## src/rtl/uart_rx_cfg.sv

```systemverilog
// uart_rx_cfg: oversampling UART receiver with a runtime baud divisor, runtime
// frame format (5..MaxDataLength data bits, optional even/odd parity), 3-sample
// majority voting, break/overrun detection and a one-entry valid/ready holding
// register on the output.
module uart_rx_cfg #(
  parameter int MaxDataLength = 8,
  parameter int OverSample    = 16,
  parameter int DivWidth      = 16
) (
  input  logic                     i_clk,
  input  logic                     i_rst_n,
  input  logic                     i_rx,
  input  logic [DivWidth-1:0]      i_baud_div,
  input  logic [3:0]               i_cfg_data_len,
  input  logic                     i_cfg_parity_en,
  input  logic                     i_cfg_parity_odd,
  output logic [MaxDataLength-1:0] o_data,
  output logic                     o_parity_err,
  output logic                     o_frame_err,
  output logic                     o_valid,
  input  logic                     i_ready,
  output logic                     o_break,
  output logic                     o_overrun,
  output logic                     o_busy
);

  localparam int SW = $clog2(OverSample);

  // Tick positions inside one bit: three samples centred on mid-bit, and the
  // last tick of the bit where the FSM moves on to the next bit.
  localparam logic [SW-1:0] SAMP_A   = SW'(OverSample / 2 - 1);
  localparam logic [SW-1:0] SAMP_B   = SW'(OverSample / 2);
  localparam logic [SW-1:0] SAMP_C   = SW'(OverSample / 2 + 1);
  localparam logic [SW-1:0] BIT_LAST = SW'(OverSample - 1);

  localparam logic [3:0] MIN_LEN = 4'd5;
  localparam logic [3:0] MAX_LEN = 4'(MaxDataLength);

  localparam logic [2:0] IDLE       = 3'd0;
  localparam logic [2:0] START      = 3'd1;
  localparam logic [2:0] DATA       = 3'd2;
  localparam logic [2:0] PARITY     = 3'd3;
  localparam logic [2:0] STOP       = 3'd4;
  localparam logic [2:0] BREAK_WAIT = 3'd5;

  logic                     sync1_q, rxs_q;
  logic [2:0]               state_q, state_d;
  logic [DivWidth-1:0]      pre_q, pre_d;
  logic [DivWidth-1:0]      div_q, div_d;
  logic [SW-1:0]            scnt_q, scnt_d;
  logic [3:0]               bit_q, bit_d;
  logic [3:0]               len_q, len_d;
  logic                     pen_q, pen_d;
  logic                     podd_q, podd_d;
  logic [MaxDataLength-1:0] shift_q, shift_d;
  logic                     par_bit_q, par_bit_d;
  logic                     smp1_q, smp1_d;
  logic                     smp2_q, smp2_d;
  logic [MaxDataLength-1:0] data_q, data_d;
  logic                     perr_q, perr_d;
  logic                     ferr_q, ferr_d;
  logic                     valid_q, valid_d;
  logic                     break_q, break_d;
  logic                     overrun_q, overrun_d;

  logic                tick;
  logic                maj;
  logic                accept;
  logic                third_smp;
  logic                bit_end;
  logic                is_break;
  logic [3:0]          len_cfg;
  logic [DivWidth-1:0] div_cfg;

  // The configuration is clamped here and only captured at start detect.
  assign len_cfg = (i_cfg_data_len < MIN_LEN) ? MIN_LEN :
                   (i_cfg_data_len > MAX_LEN) ? MAX_LEN : i_cfg_data_len;
  assign div_cfg = (i_baud_div == '0) ? DivWidth'(1) : i_baud_div;

  assign tick      = (state_q != IDLE) && (pre_q == div_q - DivWidth'(1));
  assign maj       = (smp1_q & smp2_q) | (smp1_q & rxs_q) | (smp2_q & rxs_q);
  assign accept    = valid_q & i_ready;
  assign third_smp = tick && (scnt_q == SAMP_C);
  assign bit_end   = tick && (scnt_q == BIT_LAST);
  assign is_break  = (shift_q == '0) && !(pen_q && par_bit_q) && !maj;

  // Two-flop synchroniser for the asynchronous line; idles high like the line.
  always_ff @(posedge i_clk or negedge i_rst_n) begin
    if (!i_rst_n) begin
      sync1_q <= 1'b1;
      rxs_q   <= 1'b1;
    end else begin
      sync1_q <= i_rx;
      rxs_q   <= sync1_q;
    end
  end

  // Next-state logic: prescaler, bit timing, majority sampling, frame FSM and
  // the holding register with its overrun/break side effects.
  always_comb begin
    state_d   = state_q;
    pre_d     = pre_q;
    div_d     = div_q;
    scnt_d    = scnt_q;
    bit_d     = bit_q;
    len_d     = len_q;
    pen_d     = pen_q;
    podd_d    = podd_q;
    shift_d   = shift_q;
    par_bit_d = par_bit_q;
    smp1_d    = smp1_q;
    smp2_d    = smp2_q;
    data_d    = data_q;
    perr_d    = perr_q;
    ferr_d    = ferr_q;
    valid_d   = valid_q;
    break_d   = 1'b0;
    overrun_d = 1'b0;

    if (accept) begin
      valid_d = 1'b0;
    end

    if (state_q == IDLE || tick) begin
      pre_d = '0;
    end else begin
      pre_d = pre_q + DivWidth'(1);
    end

    if (tick) begin
      scnt_d = (scnt_q == BIT_LAST) ? '0 : scnt_q + SW'(1);
      if (scnt_q == SAMP_A) begin
        smp1_d = rxs_q;
      end
      if (scnt_q == SAMP_B) begin
        smp2_d = rxs_q;
      end
    end

    case (state_q)
      IDLE: begin
        if (!rxs_q) begin
          state_d   = START;
          div_d     = div_cfg;
          len_d     = len_cfg;
          pen_d     = i_cfg_parity_en;
          podd_d    = i_cfg_parity_odd;
          scnt_d    = '0;
          bit_d     = '0;
          shift_d   = '0;
          par_bit_d = 1'b0;
        end
      end
      START: begin
        if (third_smp && maj) begin
          state_d = IDLE;
        end else if (bit_end) begin
          state_d = DATA;
          bit_d   = '0;
        end
      end
      DATA: begin
        if (third_smp) begin
          for (int i = 0; i < MaxDataLength; i++) begin
            if (bit_q == 4'(i)) begin
              shift_d[i] = maj;
            end
          end
        end
        if (bit_end) begin
          if (bit_q == len_q - 4'd1) begin
            state_d = pen_q ? PARITY : STOP;
          end else begin
            bit_d = bit_q + 4'd1;
          end
        end
      end
      PARITY: begin
        if (third_smp) begin
          par_bit_d = maj;
        end
        if (bit_end) begin
          state_d = STOP;
        end
      end
      STOP: begin
        if (third_smp) begin
          if (is_break) begin
            break_d = 1'b1;
            state_d = BREAK_WAIT;
          end else begin
            state_d = IDLE;
            if (!valid_q || accept) begin
              data_d  = shift_q;
              perr_d  = pen_q && (((^shift_q) ^ par_bit_q) != podd_q);
              ferr_d  = !maj;
              valid_d = 1'b1;
            end else begin
              overrun_d = 1'b1;
            end
          end
        end
      end
      BREAK_WAIT: begin
        if (rxs_q) begin
          state_d = IDLE;
        end
      end
      default: begin
        state_d = IDLE;
      end
    endcase
  end

  // State registers; reset aborts any frame in flight and empties the holding register.
  always_ff @(posedge i_clk or negedge i_rst_n) begin
    if (!i_rst_n) begin
      state_q   <= IDLE;
      pre_q     <= '0;
      div_q     <= DivWidth'(1);
      scnt_q    <= '0;
      bit_q     <= '0;
      len_q     <= MIN_LEN;
      pen_q     <= 1'b0;
      podd_q    <= 1'b0;
      shift_q   <= '0;
      par_bit_q <= 1'b0;
      smp1_q    <= 1'b1;
      smp2_q    <= 1'b1;
      data_q    <= '0;
      perr_q    <= 1'b0;
      ferr_q    <= 1'b0;
      valid_q   <= 1'b0;
      break_q   <= 1'b0;
      overrun_q <= 1'b0;
    end else begin
      state_q   <= state_d;
      pre_q     <= pre_d;
      div_q     <= div_d;
      scnt_q    <= scnt_d;
      bit_q     <= bit_d;
      len_q     <= len_d;
      pen_q     <= pen_d;
      podd_q    <= podd_d;
      shift_q   <= shift_d;
      par_bit_q <= par_bit_d;
      smp1_q    <= smp1_d;
      smp2_q    <= smp2_d;
      data_q    <= data_d;
      perr_q    <= perr_d;
      ferr_q    <= ferr_d;
      valid_q   <= valid_d;
      break_q   <= break_d;
      overrun_q <= overrun_d;
    end
  end

  assign o_data       = data_q;
  assign o_parity_err = perr_q;
  assign o_frame_err  = ferr_q;
  assign o_valid      = valid_q;
  assign o_break      = break_q;
  assign o_overrun    = overrun_q;
  assign o_busy       = (state_q != IDLE);

endmodule
```

## config.mk

```make
export PLATFORM = asap7
export DESIGN_NAME = uart_rx_cfg
export DESIGN_NICKNAME = d
export VERILOG_FILES = /design/src/rtl/uart_rx_cfg.sv
export SDC_FILE = /design/constraint.sdc
export NUM_CORES = 1
export LEC_CHECK = 0
export BUFFER_PORTS_ARGS = -buffer_cell BUFx3_ASAP7_75t_R
export CORE_ASPECT_RATIO = 1.75
export CORE_MARGIN = 3
export CORE_UTILIZATION = 35
export CORNER = TC
export DETAILED_ROUTE_END_ITERATION = 10
export PLACE_DENSITY = 0.5
export SKIP_LAST_GASP = 1
export SYNTH_ARGS = -nofsm -noshare
export SYNTH_HDL_FRONTEND = slang
export SYNTH_SLANG_ARGS = --single-unit
```

## constraint.sdc

```tcl
# times in ps, capacitances in fF
create_clock -name i_clk -period 1211 [get_ports i_clk]
set_clock_uncertainty 20 [all_clocks]
set_input_delay 363.3 -clock i_clk [delete_from_list [all_inputs] [get_ports i_clk]]
set_output_delay 363.3 -clock i_clk [all_outputs]
set_load 2 [all_outputs]
```

Yosys cells after proc, flatten, opt, wreduce, memory -nomap -nowiden
Index checks and enable logic that the tools add are counted.

Register bits after elaboration: 75. Output and inout port bits: 14. Logic and storage cells: 170.

$add $sub $neg: 5. Order comparisons: 2. Equal/unequal tests: 39. Muxes and demuxes: 51. Bitwise gates (word level): 9. Reduce and logical (&&, ||, !) cells: 37.

Operator list (number): two-way mux 4 bit (11); inequality test 2 bit (second input constant) (19); AND reduction 4 bit (9); two-way mux 16 bit (2); two-way mux 3 bit (10); two-way mux 1 bit (22); == test 4 x 3 -> 1 bit (second input constant) (5); case mux 3 bit (6 select lines) (1); adder 16 x 1 -> 16 bit (second input constant) (1); == test 16 bit (1); zero test 16 bit (1); two-way mux 8 bit (2); case mux 8 bit (2 select lines) (1); subtractor 16 x 1 -> 16 bit (second input constant) (1); == test 4 bit (second input constant) (3); case mux 4 bit (3 select lines) (1); adder 4 x 1 -> 4 bit (second input constant) (2); == test 4 x 2 -> 1 bit (second input constant) (2); logical AND 1 bit (8); zero test 8 bit (1); parity 8 bit (1); AND reduction 7 bit (1); == test 3 x 2 -> 1 bit (second input constant) (2); == test 3 bit (second input constant) (2); other kinds (22) (34).

Depth between registers and ports, before layout
Gate-level depths: netlist of run 1.

Depth in word-level cells: 8. Depth in mapped cells: 11.

Worst setup path before layout of run 1
Ideal clock, no wire load.

Path type: in2reg. Start point: in i_baud_div[14]. End point: reg div_q[0]. Library setup time: 26.3 ps. Arrival time: 520.5 ps. Data required time: 1164.7 ps. Path slack: 644.2 ps. Cell stages on the path: 5. Path buffers: 0. Cells stage by stage: OR4x1 OR5x1 OR5x1 AND3x1 AOI21x1.

Word-level cells in the longest chain between the ends: 2.

RTL lines: start: declaration (line 13) `input logic [DivWidth-1:0] i_baud_div,`; zero test 16 bit (line 78) `assign div_cfg = (i_baud_div == '0) ? DivWidth'(1) : i_baud_div;`; two-way mux 16 bit (line 78); end signal: assignment (line 220) `div_q <= DivWidth'(1);`; end signal: assignment (line 239) `div_q <= div_d;`; end: declaration (line 49) `logic [DivWidth-1:0] div_q, div_d;`.

Every way passes these cells. A chain may end at the register's enable or synchronous reset.

Worst setup path after layout of run 1
Start point: reg state_q[0]. End point: out o_busy.

Word-level cells in the longest chain between the ends: 1.

RTL lines: start: declaration (line 47) `logic [2:0] state_q, state_d;`; start signal: assignment (line 237) `state_q <= state_d;`; nonzero test 3 bit (line 264) `assign o_busy = (state_q != IDLE);`; end: declaration (line 24) `output logic o_busy`.

Every way passes these cells.

==> results of run 1 <==
path summary, 6_finish.rpt:
check,startpoint,end,slack [ps],depth (start not counted)
max in group asynchronous,i_rst_n,len_q[0],725,2
worst min register to register,sync1_q,rxs_q,27,1
min in group asynchronous,i_rst_n,scnt_q[0],286,1
worst max register to register,state_q[0],shift_q[1],670,7
worst min-delay path,sync1_q,rxs_q,27,1
worst max-delay path,state_q[0],o_busy,443,3
stage by stage:
| step | setup WS, ps | cells | area [um2] |
|---|---|---|---|
| 2_1_floorplan | 644 | 551 | 71.0 |
| 3_3_place_gp | 522 | 707 | 77.0 |
| 3_5_place_dp | 517 | 707 | 77.0 |
| 4_1_cts | 441 | 723 | 79.0 |
| 5_1_grt | 425 | 723 | 79.0 |
| 6_report | 443 | 723 | 79.0 |
worst max-delay path, cell delays in order (launching register included):
cell and delay [ps]:
DFFASRHQNx1 106, AND3x1 119, INVx1 55, BUFx3 36
cell usage in the layout, fill, tap and decap left out, types with 2 or more instances in the layout:
cell type	netlist	routed
DFFASRHQNx1	75	75
TIEHIx1	1	75
INVx1	54	54
AND3x1	42	42
AO21x1	41	41
BUFx3	0	40
NAND2x1	27	27
NOR2x1	24	24
XOR2x2	17	17
XNOR2x2	17	17
OA21x2	17	17
AND4x1	16	16
OR3x1	15	15
OR2x2	14	14
AND2x2	14	14
AOI21x1	14	14
OA211x2	11	11
AND5x1	9	9
OAI21x1	9	9
BUFx4	0	9
OR4x1	6	6
OR5x1	4	4
NOR3x1	3	3
AOI211x1	3	3
OAI22x1	3	3
BUFx10	0	3
NAND3x1	2	2
AO22x1	2	2
AOI221x1	2	2
AO221x1	2	2
NAND2x2	2	2
AND3x2	2	2
NOR2x2	2	2
BUFx8	0	2
INVx3	0	2
layout make-up:
| cell class | count | area share |
|---|---|---|
| Tap cell | 134 | 0.0495 |
| Inverter | 54 | 0.0299 |
| Timing Repair Buffer | 40 | 0.0443 |
| Clock inverter | 2 | 0.00185 |
| Tie cell | 75 | 0.0415 |
| Multi-Input combinational cell | 329 | 0.449 |
| Sequential cell | 75 | 0.360 |
| Clock buffer | 14 | 0.0238 |
registers in the layout (all words and copies together) (netlist names):
signal and count:
div_q 16, pre_q 16, o_data 8, shift_q 8, bit_q 4, len_q 4, scnt_q 4, state_q 3
o_break 1, o_frame_err 1, o_overrun 1, o_parity_err 1, o_valid 1, par_bit_q 1, pen_q 1, podd_q 1
rxs_q 1, smp1_q 1, smp2_q 1, sync1_q 1
cell families after synthesis:
group	share of synthesized area
AND/OR/NAND/NOR	0.260
AO/OA/AOI/OAI	0.178
flip-flops	0.419
buffers and inverters	0.0564
XOR/XNOR	0.0830
adder cells (fa/ha/maj)	0.00194
other	0.000645
per-layer routing:
metal,vias up,track usage,share of wire
M4,31,0.0209,0.090
M5,0,0.0161,0.029
M2,2622,0.0789,0.33
M3,190,0.103,0.55
M1,1793,-,-
M7,-,0,0
M6,0,0,0
power breakdown:
part	internal (mW)	switching, mW	leakage [nW]
Clock	0.0298	0.0261	2.63
Combinational	0.0116	0.0103	45.1
Sequential	0.0511	0.00488	11.7
==> key figures, run 1 <==
Run status
  • Outcome: finished clean

Die
  • # rows: 67
  • Initial core utilization: 0.358
  • Die ar.: 403 um2
  • Core area: 190 um2
  • Chip width: 16.5 um
  • Die H: 24.4 um
  • Io pins: 40

Route
  • Per-cell routed wire length: 2.05 um
  • M4 WL: 133 um
  • M3 routed WL: 822 um
  • Via count: 4636
  • 1st-pass router iterations: 4
  • Remaining antenna violation count: 0
  • DRC errors left: 0
  • Routed WL: 1480 um
  • Wire length on M2: 484 um
  • Initial DRC count: 42
  • Via/cell ratio: 6.41

Power and ir drop
  • Pleak: 59.4 nW
  • IR Drop Worst-Case VDD: 0.571 mV
  • Pwr dens: 1700 mW/mm2
  • Pwr Total: 0.134 mW

STA
  • Max Fclk: 1300 MHz
  • Setup-failing EPs final: 0
  • Final Critical Period: 768 ps
  • Least-Margin Pin Slew: 202 ps
  • RSZ-0062 raised after global routing: no
  • Rel. slew slack: 0.368
  • Fin Hold WS: 26.7 ps
  • Final Cycle Share: 0.634
  • Final TNS setup: 0 ps
  • Count of final max-slew check failures: 0
  • Final hold viol count: 0

Placed design
  • IO buf count: 39
  • Hpwl dp: 1190 um
  • Final GP Congestion: 0.580

Clock tree
  • Post-CTS sizing: 0
  • Post-CTS Setup Bufs: 0
  • Clk root buf: BUFx4
  • H-tree depth: 3
  • CTS tree: built
  • Reg clk slew, reported paths: 25 ps
  • Clock Sinks: 75
  • CTS Buf Count: 9
  • CTS Buffer Depth: 2
  • Clock latency on the worst-skew pair: 65 ps
  • Hold_buf cts: 0

Global routing
  • Grt total ovfl: 0
  • Largest net degree at the start of global routing: 49
  • Vias in the first global route: 4458
  • Global Route Usage Sum: 0.0454
  • First-pass GRT wire length: 2320 um

Cells and area
  • Post-Route Utilization: 0.417
  • # diodes: 0
  • Fill cells: 1045
  • Multi-input logic area: 35.5 um2
  • Layout Nets: 610
  • Sequential cell area: 28.4 um2
  • Synthesis-to-finish area growth: 16.5%
  • Share of cells above drive strength 1: 0.268

Synth
  • Synthesized area: 67.8 um2
  • Most numerous cell in the Yosys netlist: DFFASRHQNx1
  • Synth Instances: 477
  • Register bit total from synthesis: 75
  • Syn_area_per_cell: 0.142 um2
  • Synth warnings: 1
  • Top_reg_cell synth: DFFASRHQNx1
  • Commonest cells in the netlist: 75 x DFFASRHQNx1, 54 x INVx1, 42 x AND3x1
  • Top-area cell type share of the netlist area: 0.419
  • Synth unique cells: 41
  • Top post-synthesis cells by area: DFFASRHQNx1 42%, AND3x1 5.4%, AO21x1 5.3%
  • Synth async-reset ratio: 1.00
  • Sequential area share after synthesis: 0.419
  • Yosys top cell by area: DFFASRHQNx1

Worst setup path
  • Crit start category: flop
  • CP Capture Type: primary output
  • Worst EP required: 828 ps
  • Critical path peak fanout: 24
  • Critical path data arrival time: 385 ps
  • Setup CP Type: reg -> out

Flow run
  • MaxCap Viol Count: 0

Min path
  • Hold Path Class: reg -> reg
No activity file was read; power rests on OpenSTA's default activity.
==> inputs of run 2 (changes only) <==
==> constraint.sdc (replaced) <==
# times in ps, capacitances in fF
create_clock -name i_clk -period 710 [get_ports i_clk]
set_clock_uncertainty 20 [all_clocks]
set_input_delay 213 -clock i_clk [delete_from_list [all_inputs] [get_ports i_clk]]
set_output_delay 213 -clock i_clk [all_outputs]
set_load 2 [all_outputs]
==> run 2 against run 1 <==
Non-clock buffer count up 1. Via count down 0.54%. Register-to-register slack worse by 470 ps. Setup slack worse by 250 ps. Count of clock-buffer cells in the layout unchanged. Sequential power up 71%. Worst hold slack worse by 1.7 ps. Power up 67%. Design area down 0.11%. Global-route usage up 0.056 points. Critical path depth up 6. Final cell count up 0.14%.
==> key figures, run 2 (synthesized netlist as in run 1, its figures left out) <==
Die
  • Initial core utilization: 0.358 (unchanged)
  • Core area: 190 um2 (unchanged)
  • Chip width: 16.5 um (unchanged)
  • Die H: 24.4 um (unchanged)
  • Io pins: 40 (unchanged)
  • Die ar.: 403 um2 (unchanged)
  • # rows: 67 (unchanged)

Worst setup path
  • Critical R2R Capture: shift_q[2]
  • Crit start category: flop
  • Worst EP required: 735 ps (-93 ps)
  • R2R setup slack: 197 ps (-473 ps)
  • Critical path peak fanout: 16 (-33%)
  • Worst R2R Path Depth: 9 (+2)
  • Critical path data arrival time: 538 ps (+153 ps)
  • R2r startpoint: div_q[0]
  • Setup CP Type: reg -> reg
  • CP Capture Type: flop

Power and ir drop
  • Pleak: 59.4 nW (-0.15%)
  • Pwr dens: 2830 mW/mm2 (+67%)
  • Pwr Total: 0.223 mW (+67%)
  • IR Drop Worst-Case VDD: 0.975 mV (+71%)

Clock tree
  • Hold_buf cts: 0 (unchanged)
  • Clock Sinks: 75 (unchanged)
  • Clock latency on the worst-skew pair: 65 ps (about the same)
  • CTS Buf Count: 9 (unchanged)
  • Reg clk slew, reported paths: 23 ps (-2 ps)
  • CTS tree: built
  • H-tree depth: 3 (unchanged)
  • Post-CTS sizing: 0 (unchanged)
  • CTS Buffer Depth: 2 (unchanged)
  • Clk root buf: BUFx4
  • Post-CTS Setup Bufs: 0 (unchanged)

Placed design
  • Placed inst area: 77.1 um2 (+0.11%)
  • Final GP Congestion: 0.574 (-1.0%)
  • Hpwl dp: 1200 um (+1.3%)
  • IO buf count: 39 (unchanged)
  • Pre-CTS setup slack: 198 ps (-319 ps)

Route
  • Remaining antenna violation count: 0 (unchanged)
  • Via count: 4611 (-0.54%)
  • Per-cell routed wire length: 2.08 um (+1.1%)
  • Initial DRC count: 62 (+48%)
  • Routed WL: 1500 um (+1.3%)
  • DRC errors left: 0 (unchanged)
  • Via/cell ratio: 6.37 (-0.68%)
  • 1st-pass router iterations: 4 (unchanged)

Global routing
  • First-pass GRT wire length: 2330 um (+0.43%)
  • Largest net degree at the start of global routing: 53 (+8.2%)
  • Grt total ovfl: 0 (unchanged)
  • Vias in the first global route: 4428 (-0.67%)
  • Global Route Usage Sum: 0.0459 (+0.000564)

Run status
  • Outcome: finished clean

Flow run
  • MaxCap Viol Count: 0 (unchanged)

Min path
  • WHS Path Cells: 1 (unchanged)
  • Hold endpoint: rxs_q
  • Hold Path Class: reg -> reg
  • Hold path start: sync1_q

STA
  • Setup WS post-layout: 197 ps (-246 ps)
  • Final hold viol count: 0 (unchanged)
  • Rel. slew slack: 0.398 (+0.0301)
  • Least-Margin Pin Slew: 193 ps (-9.64 ps)
  • RSZ-0062 raised after global routing: no
  • Setup-failing EPs final: 0 (unchanged)
  • Count of final max-slew check failures: 0 (unchanged)
  • Final Cycle Share: 0.722
  • Final TNS setup: 0 ps (unchanged)
  • Max Fclk: 1950 MHz
  • Final Critical Period: 513 ps

Cells and area
  • # diodes: 0 (unchanged)
  • Fill cells: 1000 (-4.3%)
  • Largest regs: div_q x16, pre_q x16
  • Design Area, Final: 78.9 um2 (-0.11%)
  • Share of cells above drive strength 1: 0.269 (+0.00124)
  • Post-Route Utilization: 0.416 (-0.000461)
  • Synthesis-to-finish area growth: 16.4%
  • Commonest non-fill, non-tap cells in the layout: 75 x DFFASRHQNx1, 75 x TIEHIx1, 54 x INVx1
  • Layout Nets: 611 (+0.16%)
-- run 2: where the power goes --
part / total [mW] / internal, mW / switching [mW]
Sequential: 0.0959 / 0.0872 / 0.00869
Combinational: 0.0373 / 0.0199 / 0.0174
Clock: 0.0897 / 0.0445 / 0.0452
-- run 2: routing by layer --
metal,vias up,routed length [um],track usage
M1,1795,-,-
M2,2631,474,0.0766
M3,166,862,0.108
M4,19,138,0.0226
M5,0,27,0.0132
M6,0,0,0
M7,-,0,0
-- run 2: through the flow --
step                      hold slack, ps  instances
after floorplan                     26.6        551
after global placement              26.7        708
after detailed placement            27.6        708
after CTS                           25.1        724
after global routing                26.6        724
final                               25.0        724
-- run 2: layout make-up --
type / instances / area [um2] / share of cell area
Clock buffer: 14 / 1.68 / 0.0212
Clock inverter: 2 / 0.175 / 0.00222
Inverter: 54 / 2.36 / 0.0299
Multi-Input combinational cell: 329 / 35.5 / 0.450
Sequential cell: 75 / 28.4 / 0.360
Tap cell: 134 / 3.91 / 0.0495
Tie cell: 75 / 3.28 / 0.0416
Timing Repair Buffer: 41 / 3.59 / 0.0455
-- run 2: worst max path at each step --
stage / from / to / slack, ps
2_1_floorplan: div_q[2] / bit_q[3] / 269
3_3_place_gp: div_q[2] / o_parity_err / 208
3_5_place_dp: div_q[0] / shift_q[2] / 198
4_1_cts: div_q[0] / o_parity_err / 199
5_1_grt: div_q[0] / o_parity_err / 183
6_report: div_q[0] / shift_q[2] / 197
-- run 2: critical path, cell delays in order, from the launching register on --
cell and delay, ps:
DFFASRHQNx1 81, AND4x1 67, AND4x2 56, AOI211x1 18, OA21x2 31, AND5x2 46
NAND2x2 27, AOI22x1 54, OA211x2 72, AOI21x1 14
==> inputs of run 3 (changes only) <==
--- a/config.mk
+++ b/config.mk
@@ -11,7 +11,7 @@
 export CORE_UTILIZATION = 35
 export CORNER = TC
 export DETAILED_ROUTE_END_ITERATION = 10
-export PLACE_DENSITY = 0.5
+export PLACE_DENSITY = 0.52
 export SKIP_LAST_GASP = 1
 export SYNTH_ARGS = -nofsm -noshare
 export SYNTH_HDL_FRONTEND = slang
==> constraint.sdc (replaced) <==
# times in ps, capacitances in fF
create_clock -name i_clk -period 420 [get_ports i_clk]
set_clock_uncertainty 20 [all_clocks]
set_input_delay 126 -clock i_clk [delete_from_list [all_inputs] [get_ports i_clk]]
set_output_delay 126 -clock i_clk [all_outputs]
set_load 2 [all_outputs]
==> run 3 against run 2 <==
The run now ends with setup timing unresolved. Routed wire length grew 3.9%. Via count up 6.8%. Combinational power is 120% higher. Sequential share of layout area down 2.6 points. Clock power is 58% higher. First-iteration DRC count grew 24%. Core utilization up 3.3 points. Sequential power is 64% higher. Final cell count increased by 8.8%. Power rose by 71%. Largest power group unchanged.
==> key figures, run 3 (synthesized netlist as in run 1, its figures left out) <==
Run status
  • Outcome: finished with violations
  • Failing checks: setup timing

STA
  • Final hold viol count: 0 (unchanged)
  • Final Cycle Share: 1.00 (+0.280)
  • Count of final max-slew check failures: 0 (unchanged)
  • Final TNS setup: -0.995 ps (-0.995 ps)
  • Max Fclk: 2380 MHz (+22%)
  • Setup-failing EPs final: 1 (+1)
  • Fin Hold WS: 24.3 ps (-0.673 ps)
  • Rel. slew slack: 0.580 (+0.181)
  • Final Critical Period: 421 ps (-91.9 ps)
  • RSZ-0062 raised after global routing: yes
  • Setup WS post-layout: -0.995 ps (-198 ps)
  • Least-Margin Pin Slew: 135 ps (-58.0 ps)

Clock tree
  • Clock latency on the worst-skew pair: 66 ps (about the same)
  • Clock Sinks: 75 (unchanged)
  • CTS Buf Count: 9 (unchanged)
  • H-tree depth: 3 (unchanged)
  • Clk root buf: BUFx4
  • CTS tree: built
  • CTS Buffer Depth: 2 (unchanged)
  • Reg clk slew, reported paths: 25 ps (+2 ps)

Die
  • Die H: 24.4 um (unchanged)
  • # rows: 67 (unchanged)
  • Initial core utilization: 0.358 (unchanged)
  • Chip width: 16.5 um (unchanged)
  • Die ar.: 403 um2 (unchanged)
  • Io pins: 40 (unchanged)
  • Core area: 190 um2 (unchanged)

Worst setup path
  • Cell mode on critical path: AND4x1
  • Critical path data arrival time: 462 ps (-76 ps)
  • Max incr delay on CP: 71 ps (-11 ps)
  • Critical path peak fanout: 7 (-9)
  • Crit path max-delay family: simple AND/OR/NAND/NOR gates
  • CP Buf/Inv Count: 1 (+1)
  • CP Cell Sequence: AND4x1, AND4x2, OR3x1, AND4x1, AND5x2, BUFx6f, NAND2x2, OR4x1, OR2x2, OA21x2
  • R2r startpoint: div_q[0]
  • Worst R2R Path Depth: 10 (+1)
  • Worst EP required: 461 ps (-274 ps)
  • R2R setup slack: -1 ps (-198 ps)
  • Slowest cell on crit path: DFFASRHQNx1
  • Setup CP Type: reg -> reg
  • CP Capture Type: flop
  • Critical R2R Capture: smp1_q
  • Crit start category: flop

Route
  • Initial DRC count: 77 (+24%)
  • Via count: 4926 (+6.8%)
  • Routed WL: 1560 um (+3.9%)
  • Remaining antenna violation count: 0 (unchanged)
  • DRC errors left: 0 (unchanged)
  • Per-cell routed wire length: 1.98 um (-4.5%)
  • 1st-pass router iterations: 4 (unchanged)
  • Via/cell ratio: 6.25 (-1.8%)

Cells and area
  • Design Area, Final: 85.1 um2 (+7.8%)
  • Synthesis-to-finish area growth: 25.5%
  • # diodes: 0 (unchanged)
  • Share of cells above drive strength 1: 0.344 (+0.0745)
  • Cell Count, Final, Fillers Out: 788 (+8.8%)
  • Layout Nets: 675 (+10%)
  • Commonest non-fill, non-tap cells in the layout: 98 x BUFx3, 75 x DFFASRHQNx1, 75 x TIEHIx1
  • Most common library cell in the layout ignoring fill and taps: BUFx3
  • Largest regs: div_q x16, pre_q x16

Placed design
  • Final GP Congestion: 0.574 (+0.12%)
  • Hpwl dp: 1270 um (+5.5%)
  • Placed inst area: 82.1 um2 (+6.5%)
  • Placed cells: 760 (+7.3%)
  • IO buf count: 39 (unchanged)

Global routing
  • Vias in the first global route: 4773 (+7.8%)
  • GRT Max-Usage Layer: M3
  • GR Util M3: 0.113 (+0.00480)
  • Largest net degree at the start of global routing: 34 (-36%)
  • Grt total ovfl: 0 (unchanged)
  • M4 Resource Use GR: 0.0203 (-0.00226)
  • First-pass GRT wire length: 2410 um (+3.3%)
  • Global Route Usage Sum: 0.0474 (+0.00142)
  • Grt M2 use: 0.0793 (+0.00268)

Power and ir drop
  • Pleak: 70.8 nW (+19%)
  • Pwr dens: 4480 mW/mm2 (+59%)
  • IR Drop Worst-Case VDD: 1.59 mV (+63%)

Min path
  • Hold path start: sync1_q
  • WHS Path Cells: 1 (unchanged)
  • Hold endpoint: rxs_q
  • Hold Path Class: reg -> reg

Flow run
  • MaxCap Viol Count: 0 (unchanged)
[run 3: cell type report]
class                      instances  area, um2
inverter                          54       2.36
sequential                        75       28.4
clock buffer                      11       1.30
timing repair buffer             105       9.59
fill                            1015        104
tap                              134       3.91
clock inverter                     5      0.423
tie                               75       3.28
multi-input combinational        329       35.8
[run 3: power breakdown]
| part | switching (mW) | internal, mW |
|---|---|---|
| registers | 0.00948 | 0.147 |
| clock network | 0.0797 | 0.0620 |
| logic | 0.0383 | 0.0446 |
| total | 0.127 | 0.254 |
[run 3: how the worst max path moves through the flow]
stage / to / from / cells past startpoint / slack (ps)
after floorplan: pre_q[15] / pre_q[1] / 9 / -16
after global placement: o_frame_err / div_q[4] / 9 / -0.2
after detailed placement: o_frame_err / div_q[4] / 9 / -2
after CTS: o_data[1] / div_q[7] / 10 / -3
after global routing: smp1_q / div_q[0] / 10 / -7
final: smp1_q / div_q[0] / 10 / -1
[run 3: worst reg2reg max path, delay by kind of cell, from the launching register on]
kind,cells,stage delay [ps]
buffers and inverters,1,25
AND/OR/NAND/NOR,8,278
AO/OA/AOI/OAI,1,23
flip-flops,1,71
[run 3: what timing repair did]
| action | in CTS | in global routing |
|---|---|---|
| endpoints found under the setup margin | 19 | 22 |
| pin swaps | 2 | 13 |
| endpoints found under the hold margin | 0 | 0 |
| gates cloned | 0 | 0 |
| setup buffers | 4 | 8 |
| gates resized for setup | 1 | 2 |
| hold buffers | 0 | 0 |
[run 3: metal layers]
layer / vias up / share of wire / wire length, um
M7: - / 0 / 0
M5: 2 / 0.021 / 33
M4: 30 / 0.086 / 135
M6: 0 / 0 / 0
M1: 1923 / - / -
M2: 2776 / 0.32 / 494
M3: 195 / 0.57 / 898
[run 3: per-stage QoR]
| step | worst slack [ps] | total power, mW | utilization |
|---|---|---|---|
| after detailed placement | -2.36 | 0.243 | 0.433 |
| after global placement | -0.193 | 0.242 | 0.433 |
| final | -0.995 | 0.381 | 0.449 |
| after CTS | -2.64 | 0.383 | 0.444 |
| after floorplan | -16.5 | 0.213 | - |
| after global routing | -6.98 | 0.396 | 0.449 |
